**src/rtl/counter_bank_n.sv**
```systemverilog
// Bank of NUM_CH tick-driven down-counters (one-shot, rate, square wave) with
// per-channel load/control registers and a registered readback of one channel.
module counter_bank_n #(
   parameter int NUM_CH = 3,
   parameter int WIDTH  = 32,
   parameter int CH_W   = 2
) (
   input  logic              clk,
   input  logic              rst,
   input  logic [NUM_CH-1:0] tick,
   input  logic              counter_we,
   input  logic              counter_reg,
   input  logic [CH_W-1:0]   counter_ch,
   input  logic [WIDTH-1:0]  counter_val,
   input  logic [CH_W-1:0]   rd_ch,
   output logic [WIDTH-1:0]  counter_out,
   output logic [NUM_CH-1:0] counter_OUT,
   output logic [NUM_CH-1:0] terminal
);

   localparam logic [WIDTH-1:0] ONE = WIDTH'(1);

   logic [WIDTH-1:0]  count  [NUM_CH];
   logic [WIDTH-1:0]  reload [NUM_CH];
   logic [1:0]        mode   [NUM_CH];
   logic [NUM_CH-1:0] en;
   logic [NUM_CH-1:0] tick_q;
   logic [NUM_CH-1:0] ev;
   logic [NUM_CH-1:0] wr_hit;
   logic [WIDTH-1:0]  rd_mux;

   // Rate and square modes idle high; one-shot (and its alias 3) idles low.
   function automatic logic init_level(input logic [1:0] m);
      return (m == 2'd1) || (m == 2'd2);
   endfunction

   assign ev = tick & ~tick_q;

   // Out-of-range channel numbers match no channel, so such writes and reads fall through.
   always_comb begin
      wr_hit = '0;
      rd_mux = '0;
      for (int i = 0; i < NUM_CH; i++) begin
         if (counter_we && (counter_ch == CH_W'(i))) wr_hit[i] = 1'b1;
         if (rd_ch == CH_W'(i)) rd_mux = count[i];
      end
   end

   always_ff @(posedge clk) begin
      if (rst) begin
         tick_q      <= '0;
         en          <= '0;
         counter_OUT <= '0;
         terminal    <= '0;
         counter_out <= '0;
         for (int i = 0; i < NUM_CH; i++) begin
            count[i]  <= '0;
            reload[i] <= '0;
            mode[i]   <= 2'd0;
         end
      end else begin
         tick_q      <= tick;
         counter_out <= rd_mux;
         terminal    <= '0;
         for (int i = 0; i < NUM_CH; i++) begin
            if (wr_hit[i]) begin
               if (counter_reg) begin
                  en[i]          <= counter_val[0];
                  mode[i]        <= counter_val[2:1];
                  counter_OUT[i] <= init_level(counter_val[2:1]);
               end else begin
                  reload[i]      <= counter_val;
                  count[i]       <= counter_val;
                  counter_OUT[i] <= init_level(mode[i]);
               end
            end else begin
               // The rate-mode low pulse lasts one clock; an event cannot recur on the next clock.
               if ((mode[i] == 2'd1) && !counter_OUT[i]) counter_OUT[i] <= 1'b1;
               if (en[i] && ev[i]) begin
                  case (mode[i])
                     2'd1: begin
                        if (count[i] > ONE) begin
                           count[i] <= count[i] - ONE;
                        end else begin
                           count[i]       <= reload[i];
                           counter_OUT[i] <= 1'b0;
                           terminal[i]    <= 1'b1;
                        end
                     end
                     2'd2: begin
                        if (count[i] > ONE) begin
                           count[i] <= count[i] - ONE;
                        end else begin
                           count[i]       <= reload[i];
                           counter_OUT[i] <= ~counter_OUT[i];
                           terminal[i]    <= 1'b1;
                        end
                     end
                     default: begin
                        if (count[i] > ONE) begin
                           count[i] <= count[i] - ONE;
                        end else if (count[i] == ONE) begin
                           count[i]       <= '0;
                           counter_OUT[i] <= 1'b1;
                           terminal[i]    <= 1'b1;
                        end else if (!counter_OUT[i]) begin
                           counter_OUT[i] <= 1'b1;
                           terminal[i]    <= 1'b1;
                        end
                     end
                  endcase
               end
            end
         end
      end
   end

endmodule
```
**config.mk**
```make
export PLATFORM = ihp-sg13g2
export DESIGN_NAME = counter_bank_n
export DESIGN_NICKNAME = d
export VERILOG_FILES = /design/src/rtl/counter_bank_n.sv
export SDC_FILE = /design/constraint.sdc
export NUM_CORES = 1
export LEC_CHECK = 0
export ABC_AREA = 1
export BUFFER_PORTS_ARGS = -buffer_cell sg13g2_buf_2
export CAP_MARGIN = 5
export CORE_ASPECT_RATIO = 1.5
export CORE_MARGIN = 20
export CORE_UTILIZATION = 35
export DETAILED_ROUTE_END_ITERATION = 10
export PLACE_DENSITY = 0.58
export SKIP_CTS_REPAIR_TIMING = 1
export SKIP_LAST_GASP = 1
export SLEW_MARGIN = 10
export SYNTH_ARGS = -nofsm -noshare
export SYNTH_HDL_FRONTEND = slang
export SYNTH_SLANG_ARGS = --single-unit
```
**constraint.sdc**
```tcl
create_clock -name clk -period 2.55 [get_ports clk]
set_input_delay 0.3825 -clock clk [delete_from_list [all_inputs] [get_ports clk]]
set_output_delay 0.3825 -clock clk [all_outputs]
set_load 0.01 [all_outputs]
```
**ihp-sg13g2_excerpts/config.mk**
```make
# From ihp-sg13g2/config.mk (excerpt)
# The design's config.mk overrides what is set with ?=.
export DONT_USE_CELLS += \
sg13g2_lgcp_1 \
sg13g2_sighold \
sg13g2_slgcp_1 \
sg13g2_dfrbp_2
export IO_PLACER_V ?= Metal2
export IO_PLACER_H ?= Metal3
export MIN_ROUTING_LAYER    ?= Metal2
export MAX_ROUTING_LAYER    ?= Metal5
```
**ihp-sg13g2_excerpts/tech.lef**
```lef
# From ihp-sg13g2/lef/sg13g2_tech.lef (excerpt)
LAYER Metal2
  TYPE ROUTING ;
  DIRECTION VERTICAL ;
  PITCH 0.48 ;
  WIDTH 0.20 ;
END Metal2
LAYER Metal3
  TYPE ROUTING ;
  DIRECTION HORIZONTAL ;
  PITCH 0.42 ;
  WIDTH 0.20 ;
END Metal3
LAYER Metal4
  TYPE ROUTING ;
  DIRECTION VERTICAL ;
  PITCH 0.48 ;
  WIDTH 0.20 ;
END Metal4
LAYER Metal5
  TYPE ROUTING ;
  DIRECTION HORIZONTAL ;
  PITCH 0.42 ;
  WIDTH 0.20 ;
END Metal5
# From ihp-sg13g2/lef/sg13g2_stdcell.lef (excerpt)
SITE CoreSite
  CLASS CORE ;
  SIZE 0.48 BY 3.78 ;
END CoreSite
```
**ihp-sg13g2_excerpts/setRC.tcl**
```tcl
# From ihp-sg13g2/setRC.tcl (excerpt)
# Resistance in kohm and capacitance in pF, per um of wire. Final timing uses extracted values instead.
set_layer_rc -layer Metal2 -resistance 2.53519E-03 -capacitance 1.69121E-04
set_layer_rc -layer Metal3 -resistance 1.54329E-03 -capacitance 1.82832E-04
set_layer_rc -layer Metal4 -resistance 6.31424E-04 -capacitance 1.66454E-04
set_layer_rc -layer Metal5 -resistance 6.84051E-04 -capacitance 8.57431E-05
set_wire_rc -signal -resistance 2.07259E-03 -capacitance 1.73072E-04
set_wire_rc -clock -resistance 2.48603E-03 -capacitance 1.44812E-04
```
**ihp-sg13g2_excerpts/cells.lib**
```liberty
/* Parts of the Liberty data used for synthesis and timing (excerpt, values as in the source).
   Cells: for some kinds of gate, the type with the most instances after synthesis of run 1. It also
   covers part of the worst setup path after synthesis of run 1. Some of that path's arcs have their
   delay table, in full. Other cells, attributes and tables are omitted. */
/* ihp-sg13g2/lib/sg13g2_stdcell_typ_1p20V_25C.lib */
library (sg13g2_stdcell_typ_1p20V_25C) {
  delay_model : table_lookup;
  capacitive_load_unit (1,pf);
  leakage_power_unit : "1pW";
  time_unit : "1ns";
  voltage_unit : "1V";
  nom_temperature : 25;
  nom_voltage : 1.2;
  operating_conditions (sg13g2_stdcell_typ_1p20V_25C) {
    process : 1;
    temperature : 25;
    voltage : 1.2;
  }
  lu_table_template (TIMING_DELAY_7x7ds1) {
    variable_1 : input_net_transition;
    variable_2 : total_output_net_capacitance;
  }
  cell (sg13g2_dfrbpq_1) {
    area : 48.9888;
    cell_leakage_power : 510.516;
    pin (Q) {
      direction : "output";
      function : "IQ";
      max_capacitance : 0.3;
      timing () {
        related_pin : "CLK";
        timing_sense : non_unate;
        timing_type : rising_edge;
        cell_fall (TIMING_DELAY_7x7ds1) {
          index_1 ("0.0186, 0.0966, 0.174, 0.3294, 0.6408, 1.263, 2.5074");
          index_2 ("0.001, 0.0234, 0.039, 0.0648, 0.108, 0.18, 0.3");
          values ( \
            "0.154285, 0.209118, 0.243731, 0.300859, 0.396453, 0.555453, 0.820278", \
            "0.191894, 0.246853, 0.281603, 0.338701, 0.434144, 0.593605, 0.857955", \
            "0.217177, 0.272107, 0.306819, 0.363899, 0.459339, 0.618299, 0.883161", \
            "0.253708, 0.308658, 0.343414, 0.400468, 0.495945, 0.654813, 0.919667", \
            "0.304544, 0.359502, 0.394272, 0.451322, 0.546755, 0.705678, 0.97054", \
            "0.373717, 0.428682, 0.463415, 0.520528, 0.615938, 0.774976, 1.03977", \
            "0.460282, 0.51517, 0.549932, 0.607023, 0.702482, 0.861511, 1.12629" \
          );
        }
      }
    }
    pin (CLK) {
      direction : "input";
      capacitance : 0.00276968;
    }
    pin (D) {
      direction : "input";
      capacitance : 0.00141962;
    }
    pin (RESET_B) {
      direction : "input";
      capacitance : 0.00508666;
    }
    ff (IQ,IQN) {
      clear : "RESET_B'";
      clocked_on : "CLK";
      next_state : "D";
    }
  }
  cell (sg13g2_inv_1) {
    area : 5.4432;
    cell_leakage_power : 63.0032;
    pin (Y) {
      direction : "output";
      function : "!(A)";
      max_capacitance : 0.3;
    }
    pin (A) {
      direction : "input";
      capacitance : 0.00286745;
    }
  }
  cell (sg13g2_nand2_1) {
    area : 7.2576;
    cell_leakage_power : 81.2456;
    pin (Y) {
      direction : "output";
      function : "!(A*B)";
      max_capacitance : 0.3;
    }
    pin (A) {
      direction : "input";
      capacitance : 0.00288593;
    }
    pin (B) {
      direction : "input";
      capacitance : 0.00297812;
    }
  }
  cell (sg13g2_nand2_2) {
    area : 10.8864;
    pin (Y) {
      direction : "output";
      function : "!(A*B)";
      max_capacitance : 0.6;
      timing () {
        related_pin : "A";
        timing_sense : negative_unate;
        timing_type : combinational;
        cell_fall (TIMING_DELAY_7x7ds1) {
          index_1 ("0.0186, 0.0966, 0.174, 0.3294, 0.6408, 1.263, 2.5074");
          index_2 ("0.001, 0.0468, 0.078, 0.1296, 0.216, 0.36, 0.6");
          values ( \
            "0.027759, 0.128487, 0.194985, 0.3049, 0.488909, 0.795165, 1.30555", \
            "0.0486642, 0.169885, 0.237191, 0.347275, 0.531201, 0.837848, 1.34838", \
            "0.0604594, 0.205843, 0.277278, 0.388975, 0.572965, 0.879277, 1.39052", \
            "0.0763355, 0.262417, 0.345925, 0.467489, 0.655471, 0.962134, 1.4726", \
            "0.099341, 0.346731, 0.452737, 0.598365, 0.809961, 1.12933, 1.64114", \
            "0.131764, 0.467953, 0.607116, 0.796369, 1.05556, 1.42464, 1.97195", \
            "0.178595, 0.631576, 0.82412, 1.07624, 1.41814, 1.88283, 2.53313" \
          );
        }
      }
    }
    pin (A) {
      direction : "input";
      capacitance : 0.00559162;
    }
    pin (B) {
      direction : "input";
      capacitance : 0.00571313;
    }
  }
  cell (sg13g2_nor2_1) {
    area : 7.2576;
    pin (Y) {
      direction : "output";
      function : "!(A+B)";
      max_capacitance : 0.3;
      timing () {
        related_pin : "A";
        timing_sense : negative_unate;
        timing_type : combinational;
        cell_rise (TIMING_DELAY_7x7ds1) {
          index_1 ("0.0186, 0.0966, 0.174, 0.3294, 0.6408, 1.263, 2.5074");
          index_2 ("0.001, 0.0234, 0.039, 0.0648, 0.108, 0.18, 0.3");
          values ( \
            "0.0419479, 0.172917, 0.262696, 0.410879, 0.65908, 1.07259, 1.76256", \
            "0.0656106, 0.20404, 0.294121, 0.442904, 0.691418, 1.10509, 1.79543", \
            "0.078468, 0.231196, 0.322426, 0.471306, 0.720053, 1.13415, 1.82326", \
            "0.0942048, 0.278964, 0.376611, 0.528871, 0.778382, 1.19248, 1.88214", \
            "0.113173, 0.354733, 0.468592, 0.635964, 0.89528, 1.31255, 2.0027", \
            "0.138483, 0.462657, 0.607311, 0.806095, 1.09842, 1.54006, 2.23976", \
            "0.171975, 0.607649, 0.801928, 1.06065, 1.41535, 1.92632, 2.68189" \
          );
        }
      }
    }
    pin (A) {
      direction : "input";
      capacitance : 0.00304068;
    }
    pin (B) {
      direction : "input";
      capacitance : 0.00291906;
    }
  }
}
```
**Cells and area after synthesis of run 1, for the excerpt's cell types**

Cells by type:

| cell type | number | area of all instances (sq um) |
|---|---|---|
| nand2_1 | 430 | 3,120.8 |
| dfrbpq_1 | 242 | 11,855.3 |
| inv_1 | 162 | 881.8 |
| nor2_1 | 142 | 1,030.6 |
| nand2_2 | 16 | 174.2 |
| other types (28) | 812 | 8,427.3 |
| all cells | 1,804 | 25,489.9 |

**Slew, load and delay along the worst setup path after synthesis of run 1**

No wires, ideal clock.

- Path kind: register to register
- Launch clock arrival: 0.0000 ns

Arc by arc:

| cell type | pins | edge in and out | input slew (ns) | fanout | output load (pF) | cell delay (ns) |
|---|---|---|---|---|---|---|
| dfrbpq_1 | CLK -> Q | rise -> fall | 0.0000 | 5 | 0.0177 | 0.1861 |
| nor2_1 | A -> Y | fall -> rise | 0.0623 | 3 | 0.0120 | 0.1215 |
| nand2_2 | B -> Y | rise -> fall | 0.1198 | 5 | 0.0177 | 0.1046 |
| nor3_2 | A -> Y | fall -> rise | 0.0732 | 4 | 0.0122 | 0.1380 |
| nand3_1 | A -> Y | rise -> fall | 0.1246 | 3 | 0.0137 | 0.1631 |
| nor2b_2 | A -> Y | fall -> rise | 0.1468 | 6 | 0.0198 | 0.1264 |
| nand3_1 | A -> Y | rise -> fall | 0.1159 | 2 | 0.0084 | 0.1239 |
| nand2_2 | A -> Y | fall -> rise | 0.1062 | 8 | 0.0289 | 0.0969 |
| a21oi_2 | A1 -> Y | rise -> fall | 0.0856 | 3 | 0.0086 | 0.0780 |
| nand2_1 | A -> Y | fall -> rise | 0.0554 | 1 | 0.0058 | 0.0486 |
| nor2b_2 | A -> Y | rise -> fall | 0.0437 | 2 | 0.0112 | 0.0408 |
| nor3_2 | C -> Y | fall -> rise | 0.0354 | 5 | 0.0322 | 0.1934 |
| buf_8 | A -> X | rise -> rise | 0.2338 | 10 | 0.0568 | 0.1553 |
| nand2_2 | A -> Y | rise -> fall | 0.0499 | 1 | 0.0028 | 0.0405 |
| nand2_1 | A -> Y | fall -> rise | 0.0275 | 1 | 0.0014 | 0.0263 |

- Arrival: 1.6433 ns
- Required time: 2.4325 ns
- Slack: 0.7893 ns

==> qor.yml, run 1 <==
run_status:
  outcome: "complete, no violations"
clock_tree:
  cts_max_path_buffers: 3
  cts_made_buffers: 40
  htree_levels: 3
  cts.sinks: 242
  clkLatencyLatePin_ns: 0.26
  path_clk_slew_ns: 0.02
  cts_tree: "built"
  root_buffer: "buf_16"
synth:
  synthTopCellsByArea: "dfrbpq_1 (47%), nand2_1 (12%), o21ai_1 (5.3%)"
  yosys_warnings: 1
  synth-seq-cells: 242
  yosysTopAreaCell: "dfrbpq_1"
  syn_inst: 1804
  netlist-cell-type-count: 33
  syn_area_mm2: 0.0255
  avgSynthCellArea_um2: 14.1
  seq_area_frac_synth: 0.465
  synth_top_cell_area_share: 0.465
cells_and_area:
  antenna_cells: 0
  drive_gt1_frac: 0.0818
  num-fill-cells: 4524
  final_core_util: 0.422
  num-nets-final: 2267
  final_common_cell: "nand2_1"
  fin_area_mm2: 0.0302
  syn_to_final_growth_pct: 18.4
  final_cell_mix: "nand2_1 (430), dfrbpq_1 (242), tiehi (242)"
pwr:
  p_leak_nw: 2700
  vdd.ir_drop.worst_mv: 14.4
  switching_share: 0.190
  power_density_mw_per_mm2: 332
  p_comb_frac: 0.097
  power_frac_clock: 0.359
  seq_power_share: 0.544
  p_total_w: 0.0100
  p_int_w: 0.00810
  p_switching_w: 0.00191
sta:
  fanout_violations: 0
  skew_ns: 0.00628
  drv_slew: 0
  worst_pin_slew_ns: 0.455
  hold_viol: 0
  max-slew-margin-rel: 0.819
  fin_ws_ns: 0.177
  post-route-period-util: 0.931
  setup_viol_count_final: 0
  rsz0062_at_grt: "yes"
  final.setup.tns_ns: 0
  layout_min_cycle_time_ns: 2.37
  fmax_mhz: 421
detailed_routing:
  drtIter0Drc: 678
  num_vias: 12972
  dr.pass1.iters: 4
  finalWirelength_um: 62000
  routed_via_density: 5.83
  antenna_left: 0
  drc: 0
  wl_per_cell_um: 27.9
placement:
  routabilityCongestion: 0.523
  place_hpwl_um: 51200
  dp_worst_setup_slack_ns: -0.0968
  placed_area_mm2: 0.0282
  io_buffers: 80
grt:
  grt_first_pass_wirelength_um: 91600
  antenna_found_initial: 0
  grt_max_degree: 9
  grt_util_all_layers: 0.0839
  overflow: 0
  grt_pass1_vias: 12549
flow_run:
  drv_cap: 0
critical_path:
  worstSetupPathType: "reg -> reg"
  cp.required_ns: 2.70
  critPathMaxStageDelay_ns: 0.33
  cp-start-kind: "flip-flop"
  crit_path_end_kind: "flip-flop"
  path_max_fanout: 8
  crit_path_cell_trace: "nor2_1 > nand3_1 > nor3_1 > buf_1 > nand4_1 > buf_4 > nand3_1 > nand3_1 > nor2b_1 > nand3_1 > buf_2 > buf_1 > nand2_1 > nand2_1 > nand2_1 > nand2_1"
  cp_slowest_cell: "nor3_1"
  worstPathArrival_ns: 2.52
die:
  rows: 86
  die_area_mm2: 0.0965
  die_h_um: 371
  io_pins: 81
  dieWidth_um: 260
  start_util: 0.357
  design.core.area_mm2: 0.0715
  tapCellCount: 0
worst_hold_path:
  min_path_type: "in -> reg"
## sequential cells by signal, summed over array words and instances (netlist names)
register	flops
counter_OUT	3
tick_q	3
count	96
en	3
reload	96
counter_out	32
mode	6
terminal	3
## worst paths after layout
path / from / end / slack (ns) / cells after the start
setup / recovery: count[1][18] / count[2][18] / 0.18 / 16
hold / removal: tick[1] / tick_q[1] / 0.28 / 2
setup reg to reg: count[1][18] / count[2][18] / 0.18 / 16
hold reg to reg: counter_OUT[2] / terminal[2] / 0.30 / 1
## routing by layer
metal / up-vias / wire, um / global-route usage
Metal1: 6723 / - / -
Metal2: 5803 / 31100 / 0.206
Metal4: 8 / 3480 / 0.00591
Metal3: 438 / 27400 / 0.132
Metal5: - / 66 / 0
## cells in the mapped netlist
cell / instances
nand2_1: 430
dfrbpq_1: 242
inv_1: 162
o21ai_1: 150
nor2_1: 142
a21oi_1: 134
nand3_1: 108
buf_1: 72
a22oi_1: 63
mux2_1: 59
nand2b_1: 41
nor2b_1: 33
xnor2_1: 29
nor3_1: 19
buf_2: 17
nand2_2: 16
a21o_1: 10
buf_8: 10
nand3b_1: 8
xor2_1: 8
buf_4: 7
nand4_1: 7
nor2_2: 7
nor4_1: 7
and2_1: 5
a221oi_1: 3
inv_2: 3
nor3_2: 3
a21oi_2: 2
and3_1: 2
nor2b_2: 2
or2_1: 2
tiehi: 1
## final cells by class
type | count | area, um2 | area share
repair buffers | 243 | 2040 | 0.0678
clock buffers | 42 | 1910 | 0.0631
multi-input cells | 1290 | 11700 | 0.388
inverters | 165 | 904 | 0.0299
tie cells | 242 | 1760 | 0.0582
flip-flops and latches | 242 | 11900 | 0.393
## logic make-up after synthesis
| family | share of synthesized area |
|---|---|
| flops | 0.465 |
| other cells | 0.000285 |
| compound gates | 0.136 |
| buf+inv | 0.0752 |
| mux | 0.0420 |
| xor+xnor | 0.0211 |
| simple gates | 0.261 |
## worst max-delay path: cells and delay by family (launching register included)
kind          cells  cell delay (ns)
simple gates     12             1.42
buf+inv           4             0.60
flops             1             0.23
## stage by stage
step | hold WS (ns) | std cells
6_report | 0.280 | 2224
5_1_grt | 0.228 | 2224
4_1_cts | 0.242 | 2215
3_5_place_dp | 0.299 | 2173
3_3_place_gp | 0.296 | 2173
2_1_floorplan | 0.278 | 2045
## power by group through the flow
stage	Clock, W	Combinational (W)	Sequential [W]
finish	0.00359	0.000970	0.00545
global placement	0	0.000927	0.00549
global route	0.00377	0.00108	0.00546
CTS	0.00363	0.000938	0.00545
floorplan	0	0.000648	0.00545
detailed placement	0	0.000932	0.00549
Note: power is estimated with default switching activity, not from simulation.
==> run 2, diff against run 1 <==
--- a/config.mk
+++ b/config.mk
@@ -8,7 +8,7 @@
 export ABC_AREA = 1
 export BUFFER_PORTS_ARGS = -buffer_cell sg13g2_buf_2
 export CAP_MARGIN = 5
-export CORE_ASPECT_RATIO = 1.5
+export CORE_ASPECT_RATIO = 0.75
 export CORE_MARGIN = 20
 export CORE_UTILIZATION = 35
 export DETAILED_ROUTE_END_ITERATION = 10
==> constraint.sdc (replaced) <==
create_clock -name clk -period 3 [get_ports clk]
set_input_delay 0.45 -clock clk [delete_from_list [all_inputs] [get_ports clk]]
set_output_delay 0.45 -clock clk [all_outputs]
set_load 0.01 [all_outputs]
==> run 2 against run 1 <==
Compared with the run above: clock power decreased by 14%; global-route usage is 0.32 points higher; flip-flop and latch count unchanged; worst hold slack improved by 0.023 ns; highest routed layer unchanged.
==> qor.yml, run 2 (synthesis results as in run 1) <==
detailed_routing:
  num_vias: 12638  # -2.6%
  dr.pass1.iters: 5  # +1
  finalWirelength_um: 65200  # +5.1%
  antenna_left: 0  # unchanged
  drtIter0Drc: 681  # +0.44%
  routed_via_density: 5.77  # -1.1%
  wl_per_cell_um: 29.8  # +6.7%
  drc: 0  # unchanged
grt:
  grt_util_all_layers: 0.0871  # +0.00317
  antenna_found_initial: 0  # unchanged
  overflow: 0  # unchanged
  grt_pass1_vias: 12988  # +3.5%
  grt_first_pass_wirelength_um: 95200  # +3.9%
  grt_max_degree: 9  # unchanged
die:
  die_area_mm2: 0.0962  # -0.23%
  rows: 61  # -29%
  dieWidth_um: 352  # +35%
  start_util: 0.355  # -0.00126
  die_h_um: 274  # -26%
  tapCellCount: 0  # unchanged
  io_pins: 81  # unchanged
  design.core.area_mm2: 0.0717  # +0.36%
critical_path:
  cp_slowest_cell: "nor2_1"
  path_max_fanout: 8  # unchanged
  worstSetupPathType: "reg -> reg"
  cp-start-kind: "flip-flop"
  cp_top_family: "simple AND/OR/NAND/NOR gates"
  rr_worst_depth: 11  # -5
  crit_path_cell_trace: "nor2_1 > nand3_1 > nor3_1 > nand4_1 > nand3_1 > nand3_1 > nor2_1 > nor3_2 > buf_1 > nand2b_1 > nand2_1"
  path_depth: 11  # -5
  critPathMaxStageDelay_ns: 0.41  # +0.08 ns
  critPathMostFrequentCell: "nand3_1"
  regToRegSetupSlack_ns: 0.33  # +0.15 ns
  worstPathArrival_ns: 2.82  # +0.30 ns
  cp_num_buf_inv: 1  # -3
  cp.required_ns: 3.14  # +0.44 ns
  crit_path_end_kind: "flip-flop"
clock_tree:
  path_clk_slew_ns: 0.02  # about the same
  htree_levels: 3  # unchanged
  cts_tree: "built"
  clkLatencyLatePin_ns: 0.27  # about the same
  cts_made_buffers: 40  # unchanged
  cts_max_path_buffers: 3  # unchanged
  root_buffer: "buf_16"
  cts.sinks: 242  # unchanged
worst_hold_path:
  min_path_type: "reg -> reg"
  min_path_cells: 2  # unchanged
placement:
  place_hpwl_um: 53900  # +5.3%
  io_buffers: 80  # unchanged
  placed_area_mm2: 0.0279  # -0.99%
  routabilityCongestion: 0.501  # -4.1%
  place_inst: 2149  # -1.1%
sta:
  fmax_mhz: 374  # -11%
  worst_pin_slew_ns: 0.460  # +0.00465 ns
  fanout_violations: 0  # unchanged
  layout_min_cycle_time_ns: 2.67  # +0.302 ns
  drv_slew: 0  # unchanged
  max-slew-margin-rel: 0.817  # -0.00185
  skew_ns: 0.00683  # +0.000551 ns
  setup_viol_count_final: 0  # unchanged
  post-route-period-util: 0.892  # -0.0390
  hold_viol: 0  # unchanged
  final.setup.tns_ns: 0  # unchanged
  rsz0062_at_grt: "no"
pwr:
  p_leak_nw: 2740  # +1.4%
  p_total_w: 0.00852  # -15%
  vdd.ir_drop.worst_mv: 8.19  # -43%
  power_density_mw_per_mm2: 286  # -14%
cells_and_area:
  num-fill-cells: 4543  # +0.42%
  register_area_mm2: 0.0119  # unchanged
  largestRegisters: "count: 96 flops, reload: 96 flops, counter_out: 32 flops"
  stdcell_count: 2191  # -1.5%
  syn_to_final_growth_pct: 17.0
  final_common_cell: "nand2_1"
  drive_gt1_frac: 0.0730  # -0.00881
  num-nets-final: 2234  # -1.5%
  antenna_cells: 0  # unchanged
  multi_input_area_mm2: 0.0117  # about the same
  fin_area_mm2: 0.0298  # -1.2%
  final_cell_mix: "nand2_1 (430), dfrbpq_1 (242), tiehi (242)"
flow_run:
  drv_cap: 0  # unchanged
run_status:
  outcome: "complete, no violations"
-- run 2: through the flow --
stage	util	hold WS (ns)	setup slack, ns
after global routing	0.416	0.289	0.00260
final	0.416	0.302	0.325
after floorplan	-	0.278	1.24
after global placement	0.389	0.296	0.281
after detailed placement	0.389	0.296	0.266
after CTS	0.416	0.305	0.237
-- run 2: layout make-up --
| cell class | count | share of cell area |
|---|---|---|
| multi-input cells | 1290 | 0.393 |
| clock buffers | 42 | 0.0639 |
| flip-flops and latches | 242 | 0.398 |
| tie cells | 242 | 0.0589 |
| inverters | 165 | 0.0303 |
| repair buffers | 210 | 0.0565 |
-- run 2: worst paths after layout --
kind / from / endpoint
setup / recovery: count[1][18] / count[1][19]
hold / removal: reload[0][77] / reload[0][77]
setup reg to reg: count[1][18] / count[1][19]
hold reg to reg: reload[0][77] / reload[0][77]
-- run 2: where the power goes --
part           total (W)  switching, W  internal [W]
clock network    0.00309       0.00105       0.00204
logic           0.000778      0.000499      0.000278
registers        0.00465      0.000107       0.00455
-- run 2: per-layer routing --
metal / wire (um) / global-route usage
Metal5: 36 / 0
Metal4: 2220 / 0.00411
Metal3: 35400 / 0.175
Metal2: 27500 / 0.168
-- run 2: worst min-delay path, stage by stage (launching register included) --
cell,delay [ns]
dfrbpq_1,0.17
inv_1,0.04
o21ai_1,0.06
==> run 3, diff against run 2 <==
--- a/config.mk
+++ b/config.mk
@@ -5,7 +5,6 @@
 export SDC_FILE = /design/constraint.sdc
 export NUM_CORES = 1
 export LEC_CHECK = 0
-export ABC_AREA = 1
 export BUFFER_PORTS_ARGS = -buffer_cell sg13g2_buf_2
 export CAP_MARGIN = 5
 export CORE_ASPECT_RATIO = 0.75
@@ -14,7 +13,6 @@
 export DETAILED_ROUTE_END_ITERATION = 10
 export PLACE_DENSITY = 0.58
 export SKIP_CTS_REPAIR_TIMING = 1
-export SKIP_LAST_GASP = 1
 export SLEW_MARGIN = 10
 export SYNTH_ARGS = -nofsm -noshare
 export SYNTH_HDL_FRONTEND = slang
==> run 3 against run 2 <==
Compared with the run above: synthesized cell count fell by 11%; worst setup slack improved by 0.22 ns; synthesized area fell by 3.5%; core utilization barely moved; final area fell by 3.3%; critical path type unchanged.
==> qor.yml, run 3 <==
run_status:
  outcome: "complete, no violations"
placement:
  routabilityCongestion: 0.544  # +8.4%
  place_hpwl_um: 54800  # +1.7%
  dp_worst_setup_slack_ns: 0.595  # +0.330 ns
  io_buffers: 80  # unchanged
  placed_area_mm2: 0.0269  # -3.5%
cells_and_area:
  multi_input_area_mm2: 0.0110  # -6.2%
  final_common_cell: "o21ai_1"
  largestRegisters: "count: 96 flops, reload: 96 flops, counter_out: 32 flops"
  syn_to_final_growth_pct: 17.2
  drive_gt1_frac: 0.0779  # +0.00488
  num-fill-cells: 4367  # -3.9%
  fin_area_mm2: 0.0288  # -3.3%
  antenna_cells: 0  # unchanged
  num-nets-final: 2007  # -10%
  final_cell_mix: "o21ai_1 (258), dfrbpq_1 (242), tiehi (242)"
  register_area_mm2: 0.0119  # unchanged
critical_path:
  worstPathArrival_ns: 2.57  # -0.25 ns
  crit_path_cell_trace: "nor4_1 > and4_1 > nand3_1 > o21ai_1 > buf_1 > a22oi_1 > o21ai_1"
  cp.required_ns: 3.12  # -0.02 ns
  cp_slowest_cell: "o21ai_1"
  critPathMaxStageDelay_ns: 0.58  # +0.17 ns
  crit_path_end_kind: "flip-flop"
  worstSetupPathType: "reg -> reg"
  path_max_fanout: 8  # unchanged
  cp-start-kind: "flip-flop"
  rr_worst_depth: 7  # -4
  critPathMostFrequentCell: "o21ai_1"
die:
  design.core.area_mm2: 0.0693  # -3.3%
  start_util: 0.355  # -0.000682
  rows: 60  # -1.6%
  tapCellCount: 0  # unchanged
  dieWidth_um: 346  # -1.6%
  io_pins: 81  # unchanged
  die_area_mm2: 0.0933  # -3.0%
  die_h_um: 270  # -1.5%
clock_tree:
  cts_made_buffers: 40  # unchanged
  htree_levels: 3  # unchanged
  clkLatencyLatePin_ns: 0.26  # about the same
  root_buffer: "buf_16"
  cts_max_path_buffers: 3  # unchanged
  cts.sinks: 242  # unchanged
  path_clk_slew_ns: 0.03  # about the same
  cts_tree: "built"
synth:
  synth-seq-cells: 242  # unchanged
  synthFlopType: "dfrbpq_1"
  netlist-cell-type-count: 35  # +6.1%
  yosys_warnings: 1  # unchanged
  yosysTopAreaCell: "dfrbpq_1"
  yosysMostFrequentCell: "o21ai_1"
  seq_area_frac_synth: 0.482  # +0.0169
  synthTopCellsByArea: "dfrbpq_1 (48%), o21ai_1 (9.5%), nand2_1 (5.7%)"
  synth_top_cell_area_share: 0.482  # +0.0169
  synth_commonest_cells: "o21ai_1 (258), dfrbpq_1 (242), nand2_1 (192)"
  syn_inst: 1597  # -11%
  syn_area_mm2: 0.0246  # -3.5%
  avgSynthCellArea_um2: 15.4  # +9.0%
grt:
  antenna_found_initial: 0  # unchanged
  grt_util_all_layers: 0.0931  # +0.00609
  grt_first_pass_wirelength_um: 98000  # +2.9%
  overflow: 0  # unchanged
  grt_max_degree: 9  # unchanged
  grt_pass1_vias: 12645  # -2.6%
sta:
  rsz0062_at_grt: "no"
  layout_min_cycle_time_ns: 2.45  # -0.224 ns
  fmax_mhz: 408  # +9.1%
  setup_viol_count_final: 0  # unchanged
  worst_pin_slew_ns: 0.607  # +0.148 ns
  final.setup.tns_ns: 0  # unchanged
  max-slew-margin-rel: 0.758  # -0.0589
  post-route-period-util: 0.817  # -0.0745
  fin_ws_ns: 0.549  # +0.224 ns
  drv_slew: 0  # unchanged
  fanout_violations: 0  # unchanged
  hold_viol: 0  # unchanged
  skew_ns: 0.00849  # +0.00166 ns
detailed_routing:
  num_vias: 12673  # +0.28%
  finalWirelength_um: 67800  # +4.0%
  route.metal4.wl_um: 2810  # +27%
  wl_per_cell_um: 34.5  # +16%
  wl_metal3_um: 35700  # +0.95%
  drtIter0Drc: 803  # +18%
  wl_metal2_um: 28500  # +3.5%
  antenna_left: 0  # unchanged
  drc: 0  # unchanged
  dr.pass1.iters: 5  # unchanged
  routed_via_density: 6.45  # +12%
worst_hold_path:
  min_path_type: "reg -> reg"
  min_path_cells: 2  # unchanged
flow_run:
  drv_cap: 0  # unchanged
pwr:
  power_density_mw_per_mm2: 302  # +5.7%
  power_frac_clock: 0.352  # -0.010
  p_switching_w: 0.00181  # +9.3%
  switching_share: 0.207  # +0.0133
  vdd.ir_drop.worst_mv: 7.06  # -14%
  p_comb_frac: 0.121  # +0.030
  p_leak_nw: 2650  # -3.1%
  seq_power_share: 0.527  # -0.019
  p_int_w: 0.00690  # +0.55%
run 3: changes by cell type in the layout (fill, tap and decap cells not counted), moves of 37 or more:
| cell | previous run | this run |
|---|---|---|
| inv_1 | 162 | 79 |
| o21ai_1 | 150 | 258 |
| a22oi_1 | 63 | 106 |
| a21oi_1 | 134 | 64 |
| a221oi_1 | 3 | 40 |
| nand2_1 | 430 | 192 |
| nand3_1 | 108 | 30 |
run 3: final timing paths:
check	startpoint	endpoint	slack, ns
min	reload[0][57]	reload[0][57]	0.29
min reg2reg	reload[0][57]	reload[0][57]	0.29
max reg2reg	count[0][6]	count[0][10]	0.55
max	count[0][6]	count[0][10]	0.55
run 3: logic make-up (layout without fill, tap and decap cells):
group           after synthesis  after routing  share of synthesized area
buf+inv                     233            359                     0.0715
mux                          39             39                     0.0288
flops                       242            242                      0.482
other cells                   1            242                   0.000295
compound gates              498            498                      0.205
simple gates                565            565                      0.202
xor+xnor                     19             19                     0.0112
run 3: metal layers:
layer,global-route usage,up-vias,part of all wire
Metal3,0.178,452,0.53
Metal1,-,6292,-
Metal4,0.00229,24,0.041
Metal5,0.00301,-,0.011
Metal2,0.189,5905,0.42
run 3: layout make-up:
type                            count  area share
Sequential cell                   242       0.411
Multi-Input combinational cell   1121       0.381
Timing Repair Buffer              238      0.0662
Clock buffer                       42      0.0661
Tie cell                          242      0.0609
Inverter                           79      0.0149
run 3: through the flow:
step	hold WS, ns	total power [W]	util	instances
finish	0.287	0.00871	0.416	1964
global route	0.299	0.00896	0.416	1964
CTS	0.288	0.00871	0.416	1964
detailed placement	0.281	0.00565	0.388	1922
global placement	0.272	0.00564	0.388	1922
floorplan	0.260	0.00534	-	1838
run 3: power by group through the flow:
stage / sequential, W / clock, W / combinational, W
final: 0.00459 / 0.00306 / 0.00106
after CTS: 0.00459 / 0.00309 / 0.00103
after global placement: 0.00462 / 0 / 0.00102
after floorplan: 0.00458 / 0 / 0.000755
after global routing: 0.00460 / 0.00321 / 0.00116
after detailed placement: 0.00462 / 0 / 0.00102
run 3: critical path, delay by kind of cell (launching register included):
| family | cells | cell delay [ns] |
|---|---|---|
| compound gates | 3 | 0.80 |
| simple gates | 3 | 1.01 |
| buf+inv | 1 | 0.30 |
| flops | 1 | 0.20 |
